**config.mk**
```make
export PLATFORM = asap7
export DESIGN_NAME = delay_btn_ctrl
export DESIGN_NICKNAME = d
export VERILOG_FILES = /design/src/rtl/delay_btn_ctrl.sv
export SDC_FILE = /design/constraint.sdc
export NUM_CORES = 1
export LEC_CHECK = 0
export BUFFER_PORTS_ARGS = -buffer_cell BUFx2_ASAP7_75t_R
export CORE_AREA = 0.8 0.8 12.9 22
export CORNER = BC
export CTS_BUF_LIST = BUFx8_ASAP7_75t_R
export DETAILED_ROUTE_END_ITERATION = 10
export DIE_AREA = 0 0 13.7 22.8
export PLACE_DENSITY = 0.85
export SLEW_MARGIN = 10
export SYNTH_ARGS = -nofsm -noshare
export SYNTH_HDL_FRONTEND = slang
export SYNTH_SLANG_ARGS = --single-unit
```
**constraint.sdc**
```tcl
# times in ps, capacitances in fF
create_clock -name clk_slow -period 370 [get_ports clk_slow]
set_clock_uncertainty 20 [all_clocks]
set_input_delay 74 -clock clk_slow [delete_from_list [all_inputs] [get_ports clk_slow]]
set_output_delay 74 -clock clk_slow [all_outputs]
set_load 2 [all_outputs]
```
**src/rtl/delay_btn_ctrl.sv**
```systemverilog
// Delay-tap button controller: sync, debounce, tap counters and send FSM.
// Optional DELAY_DEC_EN adds inverse_sw so presses decrement taps instead.
module delay_btn_ctrl #(
  parameter int DEBOUNCE_CYCLES = 1000,
  parameter int TAP_W           = 5
) (
  input  logic               clk_slow,
  input  logic               slow_rst,
  input  logic [8:0]         btn_raw,
  input  logic               send_enable_button,
  input  logic               send_stop_button,
`ifdef DELAY_DEC_EN
  input  logic               inverse_sw,
`endif
  output logic [9*TAP_W-1:0] taps,
  output logic               tap_load,
  output logic [8:0]         tap_sel,
  output logic               send_en,
  output logic [3:0]         led_out
);

  localparam int NB = 11;
  localparam int CW = (DEBOUNCE_CYCLES > 1) ? $clog2(DEBOUNCE_CYCLES) : 1;
  localparam logic [CW-1:0] CNT_LAST = CW'(DEBOUNCE_CYCLES - 1);

  typedef enum logic {IDLE, RUN} state_t;

  logic [NB-1:0]    raw;
  logic [NB-1:0]    sync1_q, sync2_q;
  logic [NB-1:0]    lvl_q, lvl_d;
  logic [NB-1:0]    press_q, press_d;
  logic [CW-1:0]    cnt_q [NB];
  logic [CW-1:0]    cnt_d [NB];

  logic [9*TAP_W-1:0] taps_q, taps_d;
  logic               tap_load_q, tap_load_d;
  logic [8:0]         tap_sel_q, tap_sel_d;
  logic [2:0]         col_q, col_d;
  logic               dec;

  state_t state_q;
  logic   send_en_q;
  logic   en_p, stop_p;

  assign raw = {send_stop_button, send_enable_button, btn_raw};

`ifdef DELAY_DEC_EN
  logic inv_s1_q, inv_s2_q;

  always_ff @(posedge clk_slow or negedge slow_rst) begin
    if (!slow_rst) begin
      inv_s1_q <= 1'b0;
      inv_s2_q <= 1'b0;
    end else begin
      inv_s1_q <= inverse_sw;
      inv_s2_q <= inv_s1_q;
    end
  end

  assign dec = inv_s2_q;
`else
  assign dec = 1'b0;
`endif

  // Count cycles the synced level differs from the accepted one.
  always_comb begin
    lvl_d = lvl_q;
    for (int i = 0; i < NB; i++) begin
      cnt_d[i] = '0;
      if (sync2_q[i] != lvl_q[i]) begin
        if (cnt_q[i] == CNT_LAST) lvl_d[i] = sync2_q[i];
        else cnt_d[i] = cnt_q[i] + 1'b1;
      end
    end
    press_d = lvl_d & ~lvl_q;
  end

  always_comb begin
    taps_d     = taps_q;
    tap_load_d = |press_q[8:0];
    tap_sel_d  = press_q[8:0];
    col_d      = col_q;
    for (int k = 8; k >= 0; k--) begin
      if (press_q[k]) begin
        if (dec)
          taps_d[k*TAP_W +: TAP_W] = taps_q[k*TAP_W +: TAP_W] - 1'b1;
        else
          taps_d[k*TAP_W +: TAP_W] = taps_q[k*TAP_W +: TAP_W] + 1'b1;
        col_d = 3'(1 << (k % 3));
      end
    end
  end

  always_ff @(posedge clk_slow or negedge slow_rst) begin
    if (!slow_rst) begin
      sync1_q    <= '0;
      sync2_q    <= '0;
      lvl_q      <= '0;
      press_q    <= '0;
      for (int i = 0; i < NB; i++) cnt_q[i] <= '0;
      taps_q     <= '0;
      tap_load_q <= 1'b0;
      tap_sel_q  <= '0;
      col_q      <= '0;
    end else begin
      sync1_q    <= raw;
      sync2_q    <= sync1_q;
      lvl_q      <= lvl_d;
      press_q    <= press_d;
      for (int i = 0; i < NB; i++) cnt_q[i] <= cnt_d[i];
      taps_q     <= taps_d;
      tap_load_q <= tap_load_d;
      tap_sel_q  <= tap_sel_d;
      col_q      <= col_d;
    end
  end

  assign en_p   = press_q[9];
  assign stop_p = press_q[10];

  // Stop has priority when both presses land together.
  always_ff @(posedge clk_slow or negedge slow_rst) begin
    if (!slow_rst) begin
      state_q   <= IDLE;
      send_en_q <= 1'b0;
    end else begin
      unique case (state_q)
        IDLE: begin
          if (en_p && !stop_p) begin
            state_q   <= RUN;
            send_en_q <= 1'b1;
          end
        end
        RUN: begin
          if (stop_p) begin
            state_q   <= IDLE;
            send_en_q <= 1'b0;
          end
        end
        default: begin
          state_q   <= IDLE;
          send_en_q <= 1'b0;
        end
      endcase
    end
  end

  assign taps     = taps_q;
  assign tap_load = tap_load_q;
  assign tap_sel  = tap_sel_q;
  assign send_en  = send_en_q;
  assign led_out  = {col_q, send_en_q};

endmodule

```
==> results of run 1 <==
==> cells by family after synthesis <==
| group | count (synthesis) | share of synthesized area [%] |
|---|---|---|
| xor+xnor | 66 | 7.71 |
| buf+inv | 124 | 4.10 |
| simple gates | 368 | 24.6 |
| flops | 214 | 59.1 |
| other cells | 1 | 0.0319 |
| compound gates | 57 | 4.46 |
==> routing by layer <==
layer	part of all wire, %	global-route usage, %
M7	0	0
M6	0	0
M5	2.9	2.52
M4	7.7	1.44
M3	57	19.6
M2	32	16.7
==> cells in the mapped netlist, drive strengths merged, types with 4 or more instances <==
cell | number | share of area, %
NAND2 | 83 | 5.3
OAI21 | 22 | 1.9
AND2 | 48 | 3.2
OA21 | 12 | 0.89
INV | 117 | 3.7
DFFASRHQN | 214 | 59
NOR2 | 13 | 0.83
OR4 | 24 | 1.8
OR5 | 23 | 2.0
OA211 | 9 | 0.76
XNOR2 | 27 | 3.2
AO21 | 12 | 0.76
OR3 | 51 | 3.3
AND4 | 8 | 0.59
OR2 | 29 | 1.9
AND3 | 85 | 5.4
AND5 | 4 | 0.34
BUF | 7 | 0.37
XOR2 | 39 | 4.6
==> sequential cells by signal (all words and copies together), names as in the netlist <==
name	count
sync2_q	11
tap_load	1
col_q	3
tap_sel	9
sync1_q	11
lvl_q	11
state_q	1
taps	45
cnt_q	110
send_en	1
press_q	11
==> where the power goes <==
part	total (mW)	switching, mW	internal (mW)
sequential	0.548	0.0183	0.529
clock	0.643	0.285	0.358
combinational	0.0898	0.0559	0.0339
==> worst min path at each step <==
stage / to / cells past startpoint / start
after detailed placement: sync2_q[1] / 1 / sync1_q[1]
final: sync1_q[2] / 2 / btn_raw[2]
after global placement: sync2_q[8] / 1 / sync1_q[8]
after floorplan: sync2_q[0] / 1 / sync1_q[0]
after global routing: sync1_q[2] / 2 / btn_raw[2]
after CTS: sync1_q[2] / 2 / btn_raw[2]
==> through the flow <==
step                      instances  hold WS [ps]
after global placement         1267          10.9
final                          1316          3.09
after CTS                      1316          1.02
after global routing           1316         0.420
after floorplan                1043          10.8
after detailed placement       1267          11.4
==> critical path: cells and delay by family, from the launching register on <==
kind	cells	cell delay [ps]
buf+inv	2	33
flops	1	48
==> area by class of cell <==
class                           count  area share (%)
Tap cell                          156            2.80
Clock inverter                      9           0.251
Inverter                          117            3.15
Multi-Input combinational cell    491            31.0
Timing Repair Buffer               86            3.97
Clock buffer                       29            3.12
Sequential cell                   214            49.9
Tie cell                          214            5.76
==> results_dict.tcl, run 1 <==
set metrics [dict create \
    cts_resized 0 \
    hold_violations 0 \
    ant_nets 0 \
    max-cap-violations 0 \
    ys_ff_latch 214 \
    cts_sinks 214 \
    slowest_stage "DFFASRHQNx1" \
    ios 73 \
    yosysSeqAreaShare_pct 59.1 \
    hold_buffers 11 \
    tightestPinTransition_ps 234 \
    htreeDepth 1 \
    rows 78 \
    grt_pass1_wl_um 3570 \
    worst_ep_required_time_ps 276 \
    port_buffers 72 \
    p_leak_nw 71.7 \
    multi_input_area_sq_um 50.5 \
    start_kind "flop" \
    dr.pass1.iters 4 \
    grt_pass1_vias 8001 \
    stdcell_area_sq_um 163 \
    numCtsBuffers 22 \
    layout_setup_ws_ps 135 \
    max_slew_margin_pct 26.8 \
    synthesis.area_sq_um 137 \
    rsz0062_at_grt "false" \
    drcViolationCount 0 \
    synth_cells 830 \
    viasPerCell 6.28 \
    start_util_pct 54.1 \
    critPathKind "reg2out" \
    setup_tns_ps 0 \
    ff_latch_area_sq_um 81.1 \
    wire_per_inst_um 1.60 \
    final_cell_mix "214 x DFFASRHQNx1, 214 x TIEHIx1, 125 x INVx1, 85 x AND3x1, 83 x NAND2x1" \
    period_share_pct 63.6 \
    outcome "completed" \
    cts_buffer_depth 3 \
    endpoint "taps[42]" \
    r2r_setup_slack_ps 153 \
    area_growth_pct 18.4 \
    chipHeight_um 22.8 \
    fillers 1205 \
    place_congestion 0.558 \
    fp.dieArea_sq_um 312 \
    synthArstFlopShare_pct 100 \
    hold_path_class "in2reg" \
    layout-drive-gt1-share_pct 24.4 \
    wl_m2_um 684 \
    drv_slew 0 \
    power_density_nw_per_um2 7880 \
    wl_m3_um 1200 \
    total_power_mw 1.28 \
    endpoint_kind "output pin" \
    die_x_um 13.7 \
    grtUsageTotal_pct 8.29 \
    postCtsSetupBuffers 0 \
    vias 8259 \
    cts_tree "built" \
    path_cells "INVx1 > BUFx2" \
    preCtsSetupSlack_ps 156 \
    reg2regPathDepth 4 \
    wl_um 2110 \
    worst_ep_arrival_time_ps 141 \
    grt_max_degree 78 \
    ys_warn_count 1 \
    coreArea_sq_um 254 \
    ir_worst_vdd_uv 2800 \
    drt-initial-drc-count 195 \
    clkTransAtPathRegs_ps 13 \
    m4_length_um 162 \
    grt-ovfl-total 0 \
    rr_startpoint "cnt_q[30]" \
    hpwl_um 1560 \
    antenna_cells 0 \
    clkLatencyLatePin_ps 61 \
    r2r_end "cnt_q[38]" \
    utilization_pct 64.1 \
    finalCriticalPeriod_ps 235 \
    critical-path-max-stage-delay_ps 48 \
    timing.fmax_mhz 4250 \
    synth_cell_types 25 \
    dpl_cell_area_sq_um 156 \
    syn_area_per_cell_sq_um 0.165 \
    nets 1159 \
    root_buffer "BUFx8" \
    cp_max_fo 3 \
    setup_viol 0 \
    ys.flop_type "DFFASRHQNx1" \
    startpoint "taps[42]" \
]
Power figures use the tool's default switching activity.
==> inputs of run 2 (changes only) <==
PLACE_DENSITY = 0.88   (was 0.85)
clock period = 200 ps   (was 370 ps; I/O delays follow)
==> run 2 against run 1 <==
Effect of this change:
- first-iteration DRC count down 24%
- count of clock-buffer cells in the layout down 6
- critical path depth unchanged
- sequential power up 82%
- wire length up 10%
- critical endpoint is now taps[35]
- cell count up 12%
- worst setup slack worse by 130 ps
- hold slack better by 3.0 ps
- sequential cell count unchanged
==> results_dict.tcl, run 2 (same netlist as run 1, synthesis figures left out) <==
set metrics [dict create \
    layout-drive-gt1-share_pct 33.7 \
    hpwl_um 1720 \
    ant_nets 0 \
    preCtsSetupSlack_ps 3.54 \
    dpl_cell_area_sq_um 166 \
    clockPowerShare_pct 45.3 \
    htreeDepth 1 \
    cp_max_fo 3 \
    vias 8981 \
    grtUsageTotal_pct 8.97 \
    coreArea_sq_um 254 \
    p_seq_share_pct 44.6 \
    cp.depth 2 \
    setup_viol 0 \
    cp_top_family "flip-flops" \
    ir_worst_vdd_uv 4870 \
    p_int_mw 1.60 \
    slowest_stage "DFFASRHQNx1" \
    critical-path-max-stage-delay_ps 45 \
    cts_sinks 214 \
    rows 78 \
    hold_path_class "in2reg" \
    combPwrFrac_pct 10.1 \
    outcome "completed" \
    swShare_pct 28.5 \
    area_growth_pct 27.7 \
    chipHeight_um 22.8 \
    stdcell_area_sq_um 175 \
    timing.fmax_mhz 5110 \
    grt-ovfl-total 0 \
    layout_setup_ws_ps 4.34 \
    r2r_setup_slack_ps 4 \
    r2r_end "cnt_q[58]" \
    ios 73 \
    drv_slew 0 \
    largest_register_ffs 110 \
    drt-initial-drc-count 148 \
    tightestPinTransition_ps 85.3 \
    switching_power_mw 0.639 \
    grt_pass1_vias 8850 \
    total_power_mw 2.24 \
    dr.pass1.iters 4 \
    drcViolationCount 0 \
    port_buffers 72 \
    final_cells 1469 \
    viasPerCell 6.11 \
    regMostFlops "cnt_q" \
    clkTransAtPathRegs_ps 12 \
    nets 1323 \
    period_share_pct 97.8 \
    antenna_cells 0 \
    wl_um 2320 \
    cts_buffer_depth 3 \
    grt_pass1_wl_um 3890 \
    endpoint "taps[35]" \
    grt_max_degree 37 \
    critPathKind "reg2out" \
    max-cap-violations 0 \
    dp_cells 1372 \
    place_congestion 0.558 \
    fp.dieArea_sq_um 312 \
    wire_per_inst_um 1.58 \
    start_util_pct 54.1 \
    finalCriticalPeriod_ps 196 \
    worst_ep_required_time_ps 140 \
    max_slew_margin_pct 73.3 \
    clkLatencyLatePin_ps 60 \
    final_cell_mix "214 x DFFASRHQNx1, 214 x TIEHIx1, 130 x BUFx3, 120 x INVx1, 116 x BUFx2" \
    path_cells "INVx1 > BUFx2" \
    endpoint_kind "output pin" \
    root_buffer "BUFx8" \
    critPathBufInv 2 \
    rr_startpoint "cnt_q[51]" \
    numCtsBuffers 22 \
    start_kind "flop" \
    hold_violations 0 \
    worst_ep_arrival_time_ps 136 \
    die_x_um 13.7 \
    reg2regPathDepth 4 \
    p_leak_nw 90.2 \
    power_density_nw_per_um2 12800 \
    utilization_pct 69.1 \
    cts_tree "built" \
    startpoint "taps[35]" \
]
-- run 2: changes by cell type in the layout (fill, tap and decap cells not counted), sizes merged --
cell	delta
BUF	+158
INV	-5
-- run 2: worst min-delay path by stage --
stage / from / to / slack (ps) / depth (start not counted)
detailed placement: sync1_q[10] / sync2_q[10] / 11 / 1
CTS: send_stop_button / sync1_q[10] / 3 / 5
global route: btn_raw[8] / sync1_q[8] / 4 / 5
floorplan: slow_rst / cnt_q[0] / 3 / 0
global placement: sync1_q[10] / sync2_q[10] / 11 / 1
finish: btn_raw[2] / sync1_q[2] / 6 / 5
-- run 2: repair_timing --
action,4_1_cts,5_1_grt
hold endpoints to repair,33,0
gates cloned,0,0
hold buffers,47,0
resized for setup,0,5
setup buffers,5,18
setup endpoints to repair,5,18
-- run 2: layout make-up --
cell class / instances / area [sq um]
well taps: 156 / 4.55
tie cells: 214 / 9.36
flip-flops and latches: 214 / 81.1
multi-input cells: 491 / 50.5
fillers: 1132 / 78.4
clock inverters: 4 / 0.175
clock buffers: 23 / 4.02
inverters: 117 / 5.13
repair buffers: 250 / 20.4
-- run 2: routing by layer --
layer,track usage [%],part of all wire [%],vias to the layer above,wire [um]
M6,0,0,0,0
M1,-,-,3461,-
M3,22.3,58,471,1350
M4,1.47,9.1,40,210
M7,0,0,-,0
M5,1.85,1.9,0,43
M2,17.6,31,5009,712
-- run 2: power groups by stage --
stage | clock (mW) | sequential [mW] | combinational [mW]
floorplan | 0 | 1.03 | 0.114
global placement | 0 | 1.02 | 0.199
detailed placement | 0 | 1.02 | 0.200
CTS | 1.03 | 1.00 | 0.221
global route | 1.07 | 1.00 | 0.241
finish | 1.02 | 1.00 | 0.227
-- run 2: through the flow --
| step | hold WS, ps | setup TNS [ps] |
|---|---|---|
| after floorplan | 3.10 | -16.2 |
| after global placement | 10.9 | 0 |
| after detailed placement | 11.1 | 0 |
| after CTS | 3.27 | 0 |
| after global routing | 4.49 | -0.774 |
| final | 6.08 | 0 |
-- run 2: worst reg2reg max path: cells and delay by family, from the launching register on --
kind / cells / stage delay [ps]
DFF: 1 / 50
xor gates and xnor gates: 1 / 26
and+or+nand+nor: 3 / 85
==> inputs of run 3 (changes only) <==
==> constraint.sdc (replaced) <==
# times in ps, capacitances in fF
create_clock -name clk_slow -period 200 [get_ports clk_slow]
set_clock_uncertainty 20 [all_clocks]
set_input_delay 10 -clock clk_slow [delete_from_list [all_inputs] [get_ports clk_slow]]
set_output_delay 10 -clock clk_slow [all_outputs]
set_load 2 [all_outputs]
==> run 3 against run 2 <==
Effect of this change:
- the flow now finishes with violations (negative hold slack)
- worst setup slack worse by 2.1 ps
- non-clock buffer count increased by 19
- register-to-register slack worse by 2 ps
- global-route usage is 0.45 points higher
- sequential cell count did not move
- clock power is 13% higher
- combinational power is 8% higher
- hold slack got worse by 7.3 ps
- cell count up 2.2%
- design area rose by 1.4%
- critical path type is now reg2reg
==> results_dict.tcl, run 3 (same netlist as run 1, synthesis figures left out) <==
set metrics [dict create \
    path_cells "BUFx3 > OR3x1 > OR4x1 > AND2x2 > OA211x2" \
    slowest_stage "DFFASRHQNx1" \
    port_buffers 72 \
    worst_ep_required_time_ps 235 \
    critical-path-max-stage-delay_ps 43 \
    grtUsageTotal_pct 9.42 \
    period_share_pct 98.9 \
    numCtsBuffers 22 \
    drv_slew 0 \
    grt_pass1_vias 9114 \
    cts_buffer_depth 3 \
    fillers 1127 \
    die_x_um 13.7 \
    ios 73 \
    place_congestion 0.578 \
    hold_path_class "in2async" \
    htreeDepth 1 \
    endpoint_kind "flop" \
    critPathKind "reg2reg" \
    rsz0062_at_grt "false" \
    chipHeight_um 22.8 \
    max-cap-violations 0 \
    hpwl_um 1780 \
    rows 78 \
    cts_tree "built" \
    tightestPinTransition_ps 144 \
    drcViolationCount 0 \
    p_leak_nw 90.8 \
    fp.dieArea_sq_um 312 \
    cp_max_fo 6 \
    max_slew_margin_pct 54.8 \
    hold_slack_ps -1.23 \
    dr.pass1.iters 4 \
    wire_per_inst_um 1.58 \
    grt_max_degree 46 \
    timing.fmax_mhz 5060 \
    critPathBufInv 1 \
    viasPerCell 6.13 \
    outcome "complete, but fails checks" \
    final_cell_mix "214 x DFFASRHQNx1, 214 x TIEHIx1, 152 x BUFx2, 126 x INVx1, 112 x BUFx3" \
    cts_sinks 214 \
    hold_violations 1 \
    layout_setup_ws_ps 2.23 \
    ant_nets 0 \
    grt-ovfl-total 0 \
    antenna_cells 0 \
    cp_top_family "simple AND/OR/NAND/NOR gates" \
    start_util_pct 54.1 \
    violations "negative hold slack" \
    utilization_pct 70.1 \
    setup_viol 0 \
    coreArea_sq_um 254 \
    start_kind "flop" \
    largest_register_ffs 110 \
    wl_um 2380 \
    clkLatencyLatePin_ps 62 \
    grt_pass1_wl_um 4050 \
    preCtsSetupSlack_ps -5.63 \
    setup_tns_ps 0 \
    cts_resized 0 \
    area_growth_pct 29.5 \
    nets 1342 \
    power_density_nw_per_um2 13500 \
    ir_worst_vdd_uv 5890 \
    clkTransAtPathRegs_ps 12 \
    finalCriticalPeriod_ps 198 \
    layout-drive-gt1-share_pct 34.7 \
    worst_ep_arrival_time_ps 233 \
    drt-initial-drc-count 221 \
    root_buffer "BUFx8" \
    regMostFlops "cnt_q" \
    total_power_mw 2.40 \
    vias 9207 \
]
[run 3: cell types whose count changed in the layout (fill, tap and decap cells not counted), sizes merged]
| cell | previous run | this run |
|---|---|---|
| BUF | 273 | 295 |
| INV | 121 | 131 |
[run 3: power breakdown]
group	internal (mW)	switching (mW)	total (mW)
sequential	0.979	0.0211	1.00
combinational	0.113	0.133	0.246
clock	0.605	0.547	1.15
[run 3: final timing paths]
check                      slack (ps)          to        from  cells past startpoint
max in group asynchronous          68   cnt_q[95]    slow_rst                      6
min                                -1  sync1_q[6]    slow_rst                      5
max                                 2   cnt_q[59]   cnt_q[51]                      5
min reg2reg                        10  sync2_q[6]  sync1_q[6]                      1
min in group clk_slow              10  sync2_q[6]  sync1_q[6]                      1
max reg2reg                         2   cnt_q[59]   cnt_q[51]                      5
[run 3: metrics by stage]
| step | instances | cell area (sq um) |
|---|---|---|
| finish | 1501 | 178 |
| global route | 1501 | 178 |
| CTS | 1500 | 178 |
| detailed placement | 1377 | 166 |
| global placement | 1377 | 166 |
| floorplan | 1043 | 147 |
[run 3: per-layer routing]
metal	global-route usage (%)	up-vias	wire length, um
M7	0	-	0
M3	23.2	451	1390
M2	18.3	5193	743
M5	2.46	0	62
M4	1.48	51	178
M1	-	3512	-
M6	0	0	0
[run 3: final cells by class]
cell class                      instances  area (sq um)  share of cell area (%)
Multi-Input combinational cell        491          50.5                    28.4
Sequential cell                       214          81.1                    45.6
Clock inverter                         14         0.729                   0.410
Timing Repair Buffer                  269          21.9                    12.3
Tie cell                              214          9.36                    5.27
Tap cell                              156          4.55                    2.56
Clock buffer                           26          4.55                    2.56
Inverter                              117          5.12                    2.88
[run 3: tightest hold or removal path, cell delays in order]
cell,delay [ps]
BUFx2,10
BUFx2,11
BUFx2,11
BUFx4,16
BUFx2,50
[run 3: what timing repair did]
item,4_1_cts,5_1_grt
hold buffers,81,0
pin swaps,1,2
setup buffers,2,1
endpoints found under the setup margin,2,3
hold endpoints to repair,225,0
